### config.mk
export PLATFORM = ihp-sg13g2
export DESIGN_NAME = spio_chain
export DESIGN_NICKNAME = d
export VERILOG_FILES = /design/src/rtl/spio_pkg.sv /design/src/rtl/spio_clkdiv.sv /design/src/rtl/spio_chain.sv
export SDC_FILE = /design/constraint.sdc
export NUM_CORES = 1
export LEC_CHECK = 0
export ABC_CLOCK_PERIOD_IN_PS = 1200
export BUFFER_PORTS_ARGS = -buffer_cell sg13g2_buf_4
export CAP_MARGIN = 20
export CORE_ASPECT_RATIO = 1.25
export CORE_MARGIN = 22
export CORE_UTILIZATION = 50
export DETAILED_ROUTE_END_ITERATION = 16
export PLACE_DENSITY = 0.75
export SLEW_MARGIN = 40
export SYNTH_ARGS = -nofsm -noshare
export SYNTH_HDL_FRONTEND = slang
export SYNTH_SLANG_ARGS = --single-unit
### constraint.sdc
create_clock -name clk -period 1.2 [get_ports clk]
set_input_delay 0.06 -clock clk [delete_from_list [all_inputs] [get_ports clk]]
set_output_delay 0.06 -clock clk [all_outputs]
set_load 0.01 [all_outputs]
### src/rtl/spio_pkg.sv
// spio_pkg: shared FSM state encoding and P_Data field offsets for the serial LED chain block.
// Contents: spio_state_t (refresh sequencer states), CS_LSB / LED_LSB field offsets,
//           gpio_lsb() giving the GPIO field offset for a given LED image width.
package spio_pkg;
    typedef enum logic [2:0] {
        ST_IDLE,
        ST_CLR,
        ST_LOAD,
        ST_SHIFT,
        ST_LATCH,
        ST_DONE
    } spio_state_t;
    localparam int CS_LSB  = 0;
    localparam int LED_LSB = 2;
    function automatic int gpio_lsb(input int led_w);
        return led_w + 2;
    endfunction
endpackage

### src/rtl/spio_clkdiv.sv
// spio_clkdiv: half-period timer; o_tick is high on every CLK_DIV-th cycle after a restart.
// Ports: clk (system clock), rst (sync active-low reset), i_restart (zero the count on this edge),
//        o_tick (last cycle of the current half-period).
module spio_clkdiv
    import spio_pkg::*;
#(
    parameter int CLK_DIV = 4
) (
    input  logic clk,
    input  logic rst,
    input  logic i_restart,
    output logic o_tick
);
    localparam int CW = $clog2(CLK_DIV + 1);
    logic [CW-1:0] r_cnt;
    assign o_tick = r_cnt == CW'(CLK_DIV - 1);
    always_ff @(posedge clk) begin
        if (!rst || i_restart || o_tick) r_cnt <= '0;
        else r_cnt <= r_cnt + 1'b1;
    end
endmodule

### src/rtl/spio_chain.sv
// spio_chain: latches a CPU word into counter-select / LED / GPIO fields and refreshes an
//             external 74HC595-style chain with the LED image in the background.
// Ports: clk, rst (sync active-low); Start (refresh request), EN + P_Data (field write);
//        counter_set / LED_out / GPIOf0 (latched fields); led_clk / led_sout / led_clrn /
//        LED_PEN (chain interface); busy (refresh running), done (one-cycle completion pulse).
module spio_chain
    import spio_pkg::*;
#(
    parameter int DATA_W    = 32,
    parameter int LED_W     = 16,
    parameter int CHAIN_W   = 16,
    parameter int CLK_DIV   = 4,
    parameter int MSB_FIRST = 1,
    parameter int INV       = 0,
    parameter int AUTO      = 1
) (
    input  logic                      clk,
    input  logic                      rst,
    input  logic                      Start,
    input  logic                      EN,
    input  logic [DATA_W-1:0]         P_Data,
    output logic [1:0]                counter_set,
    output logic [LED_W-1:0]          LED_out,
    output logic [DATA_W-LED_W-3:0]   GPIOf0,
    output logic                      led_clk,
    output logic                      led_sout,
    output logic                      led_clrn,
    output logic                      LED_PEN,
    output logic                      busy,
    output logic                      done
);
    localparam int GW = DATA_W - LED_W - 2;
    localparam int BW = $clog2(CHAIN_W + 1);
    spio_state_t        r_state, w_next;
    logic [1:0]         r_cs;
    logic [LED_W-1:0]   r_led;
    logic [GW-1:0]      r_gpio;
    logic [CHAIN_W-1:0] r_shreg;
    logic [CHAIN_W-1:0] w_snap;
    logic [BW-1:0]      r_bits;
    logic               r_pend, r_cleared, r_clrn, r_sout, r_ph;
    logic               w_req, w_tick;
    function automatic logic first_bit(input logic [CHAIN_W-1:0] v);
        return (MSB_FIRST != 0) ? v[CHAIN_W-1] : v[0];
    endfunction
    function automatic logic [CHAIN_W-1:0] advance(input logic [CHAIN_W-1:0] v);
        return (MSB_FIRST != 0) ? v << 1 : v >> 1;
    endfunction
    assign w_req       = Start | ((AUTO != 0) & EN);
    assign w_snap      = r_led[CHAIN_W-1:0] ^ {CHAIN_W{INV != 0}};
    assign counter_set = r_cs;
    assign LED_out     = r_led;
    assign GPIOf0      = r_gpio;
    assign led_clrn    = r_clrn;
    assign led_sout    = r_sout;
    // Every state change starts a fresh half-period, so timed states always last CLK_DIV cycles.
    spio_clkdiv #(.CLK_DIV(CLK_DIV)) u_div (
        .clk      (clk),
        .rst      (rst),
        .i_restart(w_next != r_state),
        .o_tick   (w_tick)
    );
    always_ff @(posedge clk) begin
        if (!rst) r_state <= ST_IDLE;
        else r_state <= w_next;
    end
    always_comb begin
        w_next = r_state;
        case (r_state)
            ST_IDLE:  if (w_req) w_next = r_cleared ? ST_LOAD : ST_CLR;
            ST_CLR:   if (w_tick) w_next = ST_LOAD;
            ST_LOAD:  w_next = ST_SHIFT;
            ST_SHIFT: if (w_tick && r_ph && r_bits == BW'(1)) w_next = ST_LATCH;
            ST_LATCH: if (w_tick) w_next = ST_DONE;
            ST_DONE:  w_next = (r_pend || w_req) ? ST_LOAD : ST_IDLE;
            default:  w_next = ST_IDLE;
        endcase
    end
    always_comb begin
        busy    = r_state != ST_IDLE;
        done    = r_state == ST_DONE;
        LED_PEN = r_state == ST_LATCH;
        led_clk = (r_state == ST_SHIFT) & r_ph;
    end
    always_ff @(posedge clk) begin
        if (!rst) begin
            r_cs      <= '0;
            r_led     <= '0;
            r_gpio    <= '0;
            r_pend    <= 1'b0;
            r_cleared <= 1'b0;
            r_clrn    <= 1'b0;
            r_sout    <= 1'b0;
            r_ph      <= 1'b0;
            r_bits    <= '0;
            r_shreg   <= '0;
        end else begin
            if (EN) begin
                r_cs   <= P_Data[CS_LSB +: 2];
                r_led  <= P_Data[LED_LSB +: LED_W];
                r_gpio <= P_Data[gpio_lsb(LED_W) +: GW];
            end
            // DONE consumes any outstanding or same-cycle request directly.
            r_pend <= (r_state == ST_DONE) ? 1'b0 : r_pend | (w_req & (r_state != ST_IDLE));
            // Registered from next state so the clear pulse lines up exactly with CLR.
            r_clrn <= w_next != ST_CLR;
            if (r_state == ST_CLR && w_tick) r_cleared <= 1'b1;
            if (r_state == ST_LOAD) begin
                r_sout  <= first_bit(w_snap);
                r_shreg <= advance(w_snap);
                r_bits  <= BW'(CHAIN_W);
                r_ph    <= 1'b0;
            end
            // r_ph=0 is the low half of a bit, r_ph=1 the high half; data moves at high->low.
            if (r_state == ST_SHIFT && w_tick) begin
                r_ph <= ~r_ph;
                if (r_ph) begin
                    r_bits <= r_bits - 1'b1;
                    if (r_bits != BW'(1)) begin
                        r_sout  <= first_bit(r_shreg);
                        r_shreg <= advance(r_shreg);
                    end
                end
            end
        end
    end
endmodule

==> impl_metrics.csv, run 1 <==
group,metric,value,unit
min_path,hp-class,"in -> reg",
global_route,gr-total-overflow,0,
place,hpwlAfterDp,9620,µm
power,power_leakage,235,nW
power,powerDensity,579,nW/µm²
timing,slew_viol_final,0,
power,p_sw,788,µW
detailed_routing,routed_via_density,5.45,
yosys,syn_avg_cell_area,16.2,µm²
critical_path,cp.arrival,1370,ps
yosys,syn_inst,364,
timing,fin_ws,43.2,ps
cells_and_area,fin_util,75.9,%
critical_path,path_buf_inv,1,
place,gp_congestion,0.554,
floorplanning,tap_cells,0,
critical_path,crit_path_end_kind,"register",
cells_and_area,drive_gt1_share,20.8,%
critical_path,crit_fanout,8,
place,place_ws,55.9,ps
global_route,busiest_layer,"Metal2",
yosys,syn_area,5910,µm²
run,cap_violations,0,
power,ir_drop,7.13,mV
global_route,grt_max_degree,17,
status,violations,"fanout limit",
status,run_status,"finished with violations",
detailed_routing,wl_metal3,5270,µm
critical_path,cpMaxStageDelayCell,"nor2b_1",
clocking,cts_buffers,17,
yosys,synth_flop_cell,"dfrbpq_1",
global_route,grt_pass1_vias,3132,
global_route,use_metal2,21.7,%
yosys,ys_types,28,
floorplanning,start_util,52.0,%
timing,worst_pin_slew,335,ps
floorplanning,die_w,141,µm
place,io_buffers,73,
detailed_routing,route.vias.total,3146,
yosys,seq_area_frac_synth,53.0,%
clocking,clock_sinks,64,
detailed_routing,antenna_left,0,
yosys,synth_seq_cells,64,
critical_path,max_stage_delay,330,ps
floorplanning,dieArea,23400,µm²
timing,slew_headroom,86.6,%
cells_and_area,area_delta_synth_final,45.8,%
cells_and_area,fin_nets,615,
detailed_routing,wl_metal2,7430,µm
power,comb_power_share,8.5,%
critical_path,path_delay_family,"simple AND/OR/NAND/NOR gates",
floorplanning,fp-row-count,31,
power,power,5.00,mW
clocking,clockBufferDepth,2,
power,intPower,4.21,mW
power,seq_power_share,60.0,%
cells_and_area,multi_input_area,2410,µm²
cells_and_area,fill_cells,511,
power,switching_share,15.8,%
critical_path,required,1410,ps
timing,fin_crit_sh,96.4,%
floorplanning,ios,74,
yosys,ys_warn_count,1,
global_route,antenna_found_initial,0,
clocking,clkTransAtPathRegs,30,ps
critical_path,crit_chain,"nor2b_1 > buf_2 > a21oi_1 > a221oi_1 > nor3_1",
detailed_routing,metal4_length,305,µm
floorplanning,core_area,11400,µm²
detailed_routing,drt-pass1-iter-count,4,
place,place_area,7620,µm²
power,clkPwrFrac,31.5,%
clocking,cts.htree.levels,4,
timing,fanout_violations,1,
timing,rsz0062_at_grt,"true",
detailed_routing,drt_wl_total,13000,µm
timing,tns,0,ps
global_route,grt_util_metal4,0,%
detailed_routing,first_iter_violations,217,
timing,worst_clock_skew,3.43,ps
clocking,cts_tree,"built",
cells_and_area,regArea,3140,µm²
timing,layout_min_cycle_time,1160,ps
global_route,grt_use_total,8.00,%
timing,hold_violations,0,
critical_path,crit_path_start_kind,"register",
critical_path,critPathKind,"reg -> reg",
cells_and_area,diodes,0,
detailed_routing,drc,0,
floorplanning,die_h,166,µm
cells_and_area,stdcell_area,8620,µm²
timing,max_freq,864,MHz
global_route,gr-usage-metal3,11.6,%
timing,setup_viol,0,
clocking,root_buffer,"buf_4",
clocking,clock_latency,330,ps
detailed_routing,avgRoutedWirePerCell,22.5,µm
global_route,grt_pass1_wl,20500,µm
-- registers in the layout, summed over array words and instances (netlist names), 2 cells and up --
signal	count
r_shreg	16
r_state	3
u_div.r_cnt	3
r_bits	5
GPIOf0	14
LED_out	16
counter_set	2
-- layout by cell type, fill, tap and decap left out --
| cell type | netlist | layout |
|---|---|---|
| a21o_1 | 2 | 2 |
| a21oi_1 | 64 | 64 |
| a221oi_1 | 19 | 19 |
| a22oi_1 | 1 | 1 |
| and2_1 | 3 | 3 |
| buf_1 | 23 | 42 |
| buf_2 | 4 | 8 |
| buf_4 | 1 | 78 |
| buf_8 | 1 | 18 |
| dfrbpq_1 | 64 | 64 |
| dlygate4sd3_1 | 0 | 33 |
| inv_1 | 25 | 25 |
| mux2_1 | 3 | 3 |
| nand2_1 | 35 | 35 |
| nand2b_1 | 35 | 35 |
| nand3_1 | 2 | 2 |
| nand3b_1 | 2 | 2 |
| nand4_1 | 2 | 2 |
| nor2_1 | 15 | 14 |
| nor2_2 | 0 | 1 |
| nor2b_1 | 5 | 4 |
| nor2b_2 | 0 | 1 |
| nor3_1 | 29 | 27 |
| nor3_2 | 11 | 13 |
| nor4_1 | 3 | 3 |
| nor4_2 | 1 | 1 |
| o21ai_1 | 8 | 8 |
| or2_1 | 2 | 2 |
| or3_1 | 2 | 2 |
| tiehi | 1 | 64 |
| xnor2_1 | 1 | 1 |
-- area by class of cell --
| type | count | share of cell area (%) |
|---|---|---|
| Clock buffer | 17 | 4.54 |
| Inverter | 25 | 1.58 |
| Multi-Input combinational cell | 245 | 28.0 |
| Sequential cell | 64 | 36.4 |
| Tie cell | 64 | 5.39 |
| Timing Repair Buffer | 162 | 24.1 |
-- worst paths after layout --
path,start,to,slack (ps),cells past startpoint
worst max-delay path,r_state[1],r_shreg[1],40,5
worst min-delay path,EN,LED_out[12],20,4
worst max register to register,r_state[1],r_shreg[1],40,5
worst min register to register,r_shreg[0],r_shreg[0],300,2
-- tightest hold or removal path, stage by stage --
cell and delay (ps):
buf_4 80, buf_1 90, nand2_1 40, a21oi_1 50
-- routing by layer --
metal | vias to the layer above | part of all wire, %
Metal4 | 0 | 2.3
Metal1 | 1670 | -
Metal2 | 1419 | 57
Metal3 | 57 | 41
Metal5 | - | 0
-- synth_stat cells, types with 3 or more instances --
cell	instances	area share (%)
a221oi_1	19	4.7
inv_1	25	2.3
and2_1	3	0.46
a21oi_1	64	9.8
nor2_1	15	1.8
nor2b_1	5	0.77
nor3_2	11	3.0
o21ai_1	8	1.2
nor4_1	3	0.55
nand2_1	35	4.3
nor3_1	29	4.4
dfrbpq_1	64	53
buf_2	4	0.61
nand2b_1	35	5.4
mux2_1	3	0.92
buf_1	23	2.8
-- through the flow --
step,hold slack (ps),cells
2_1_floorplan,145,427
3_3_place_gp,234,523
3_5_place_dp,231,523
4_1_cts,7.41,573
5_1_grt,19.0,577
6_report,18.5,577
-- power groups by stage --
stage | logic [mW] | clock network [mW] | registers, mW
3_5_place_dp | 0.343 | 0 | 3.03
2_1_floorplan | 0.141 | 0 | 3.03
5_1_grt | 0.462 | 1.70 | 3.00
4_1_cts | 0.413 | 1.61 | 3.00
6_report | 0.424 | 1.57 | 3.00
3_3_place_gp | 0.336 | 0 | 3.03
-- logic make-up (layout without fill, tap and decap cells) --
| logic type | Yosys count | after routing | synth area share [%] |
|---|---|---|---|
| flip-flops | 64 | 64 | 53.0 |
| AND/OR/NAND/NOR | 147 | 147 | 23.0 |
| buffers and inverters | 54 | 204 | 6.38 |
| other | 1 | 64 | 0.123 |
| XOR/XNOR | 1 | 1 | 0.245 |
| multiplexers | 3 | 3 | 0.921 |
| AO/OA/AOI/OAI | 94 | 94 | 16.3 |
-- timing repair --
item | in CTS | in global routing
endpoints found under the setup margin | 1 | 18
gates resized for setup | 3 | 7
pin swaps | 0 | 3
endpoints found under the hold margin | 35 | 0
setup buffers | 0 | 4
hold buffers | 33 | 0
Power figures use the tool's default switching activity.
==> inputs of run 2 (changes only) <==
--- a/config.mk
+++ b/config.mk
@@ -16,4 +16,5 @@
 export SLEW_MARGIN = 40
 export SYNTH_ARGS = -nofsm -noshare
 export SYNTH_HDL_FRONTEND = slang
+export SYNTH_HIERARCHICAL = 1
 export SYNTH_SLANG_ARGS = --single-unit
==> impl_metrics.csv, run 2 <==
group,metric,value,unit
clocking,clockBufferDepth,2,
timing,setup_viol,0,
clocking,clock_sinks,64,
cells_and_area,fin_nets,607,
place,hpwlAfterDp,9080,µm
cells_and_area,area_delta_synth_final,47.7,%
floorplanning,core_area,11200,µm²
critical_path,crit_fanout,1,
detailed_routing,drt_wl_total,12400,µm
global_route,grt_use_total,7.72,%
critical_path,reg2reg_from,"r_bits[0]",
global_route,gr-total-overflow,0,
critical_path,cpMaxStageDelayCell,"dlygate4sd3_1",
power,ir_drop,4.83,mV
timing,slew_viol_final,0,
detailed_routing,route.vias.total,3034,
cells_and_area,final_common_cell,"buf_4",
critical_path,path_delay_family,"buffers and inverters",
global_route,grt_pass1_vias,3136,
status,violations,"fanout limit",
min_path,hp-class,"in -> reg",
floorplanning,start_util,51.5,%
timing,worst_clock_skew,4.87,ps
run,cap_violations,0,
status,run_status,"finished with violations",
critical_path,crit_chain,"dlygate4sd3_1 > buf_4 > nand2_1 > dlygate4sd3_1 > a21oi_1 > dlygate4sd3_1",
critical_path,crit_path_start_kind,"primary input",
detailed_routing,avgRoutedWirePerCell,21.8,µm
timing,rsz0062_at_grt,"true",
floorplanning,die_h,164,µm
yosys,synthTopCellsByCount,"64 x dfrbpq_1, 57 x a21oi_1, 40 x nor3_1",
floorplanning,dieArea,23100,µm²
power,power,4.99,mW
floorplanning,ios,74,
yosys,syn_area,5800,µm²
place,io_buffers,73,
clocking,cts.htree.levels,4,
critical_path,path_buf_inv,4,
yosys,syn_inst,356,
cells_and_area,multi_input_area,2310,µm²
floorplanning,tap_cells,0,
timing,fin_crit_sh,96.1,%
cells_and_area,fill_cells,505,
detailed_routing,drt-pass1-iter-count,4,
yosys,ys_types,28,
detailed_routing,antenna_left,0,
min_path,hp-start,"EN",
critical_path,cp.arrival,1360,ps
detailed_routing,metal4_length,286,µm
timing,tns,0,ps
detailed_routing,wl_metal2,7600,µm
timing,hold_violations,0,
timing,worst_pin_slew,215,ps
detailed_routing,drc,0,
critical_path,max_stage_delay,380,ps
clocking,root_buffer,"buf_4",
place,gp_congestion,0.505,
yosys,yosys.area.top_type,"dfrbpq_1",
detailed_routing,routed_via_density,5.33,
global_route,grt_max_degree,17,
floorplanning,die_w,140,µm
timing,max_freq,867,MHz
global_route,antenna_found_initial,0,
cells_and_area,drive_gt1_share,20.6,%
clocking,clock_latency,330,ps
critical_path,required,1410,ps
power,power_leakage,233,nW
yosys,syn_avg_cell_area,16.3,µm²
yosys,ys_warn_count,4,
timing,fanout_violations,1,
cells_and_area,mostFrequentLayoutCells,"77 x buf_4, 64 x tiehi, 63 x dfrbpq_1, 57 x a21oi_1, 38 x dlygate4sd3_1",
yosys,synth_seq_cells,64,
detailed_routing,first_iter_violations,122,
critical_path,path_common_cell,"dlygate4sd3_1",
detailed_routing,wl_metal3,4530,µm
global_route,grt_pass1_wl,19800,µm
yosys,synthTopCellsByArea,"dfrbpq_1 54%, a21oi_1 8.9%, nor3_1 6.3%, nand2b_1 5.6%, a221oi_1 4.8%",
clocking,clkTransAtPathRegs,30,ps
yosys,seq_area_frac_synth,54.1,%
cells_and_area,diodes,0,
power,powerDensity,582,nW/µm²
clocking,cts_tree,"built",
critical_path,startpoint,"P_Data[15]",
timing,layout_min_cycle_time,1150,ps
yosys,yosysMostFrequentCell,"dfrbpq_1",
yosys,synth_flop_cell,"dfrbpq_1",
critical_path,critPathKind,"in -> reg",
clocking,cts_buffers,17,
cells_and_area,regArea,3140,µm²
floorplanning,fp-row-count,31,
critical_path,crit_path_end_kind,"register",
yosys,synthDominantCellAreaShare,54.1,%
timing,slew_headroom,91.4,%
run 2: cell types whose count changed in the layout (fill, tap and decap cells not counted), sizes merged, moves of 2 or more:
| cell | before | now |
|---|---|---|
| buf | 146 | 140 |
| or3 | 2 | 0 |
| and3 | 0 | 3 |
| a21oi | 64 | 57 |
| nand4 | 2 | 0 |
| a21o | 2 | 0 |
| dlygate4sd3 | 33 | 38 |
| nor2 | 15 | 13 |
| nand2 | 35 | 39 |
| nand3 | 2 | 4 |
run 2: per-stage QoR:
step / util, % / cell area, µm² / hold WS [ps] / setup slack (ps) / std cells
after floorplan: - / 6250 / 147 / 45.2 / 418
final: 76.1 / 8560 / 45.7 / 46.5 / 569
after global routing: 76.1 / 8560 / 51.9 / -7.67 / 569
after global placement: 66.3 / 7460 / 235 / 68.7 / 512
after detailed placement: 66.3 / 7460 / 238 / 10.7 / 512
after CTS: 75.4 / 8490 / 43.0 / 46.1 / 568
run 2: logic make-up after synthesis:
logic type,count (synthesis),synth area share (%)
buffers and inverters,52,6.79
multiplexers,3,0.939
other,2,0.250
AO/OA/AOI/OAI,85,15.1
XOR/XNOR,1,0.250
flip-flops,64,54.1
AND/OR/NAND/NOR,149,22.6
run 2: worst min-delay path, stage by stage:
cell and delay (ps):
buf_4 80, buf_1 100, nand2_1 40, a21oi_1 50
run 2: layout make-up:
class,instances,share of cell area [%]
multi-input cells,238,26.9
clock buffers,17,4.58
tie cells,64,5.42
repair buffers,161,24.8
inverters,25,1.59
flip-flops and latches,64,36.6
run 2: power by group:
group | switching (mW) | internal [mW]
clock network | 0.560 | 1.00
registers | 0.0339 | 2.97
logic | 0.177 | 0.243
total | 0.771 | 4.21
run 2: final timing paths:
kind                    end  slack [ps]  cells past startpoint
max             LED_out[13]          50                      6
min             LED_out[11]          50                      4
max reg2reg     r_shreg[10]          60                      5
min reg2reg  u_div/r_cnt[0]         280                      1
run 2: routing by layer:
layer / vias to the layer above / part of all wire, % / global-route usage, %
Metal1: 1638 / - / -
Metal5: - / 0 / 0
Metal4: 0 / 2.3 / 0
Metal3: 59 / 36 / 10.3
Metal2: 1337 / 61 / 22.2
run 2: what timing repair did:
action | in CTS | in global routing
gates resized for setup | 0 | 14
cloned | 0 | 0
setup buffers | 1 | 1
hold endpoints to repair | 37 | 0
hold buffers | 38 | 0
endpoints found under the setup margin | 8 | 27
pin swaps | 0 | 2
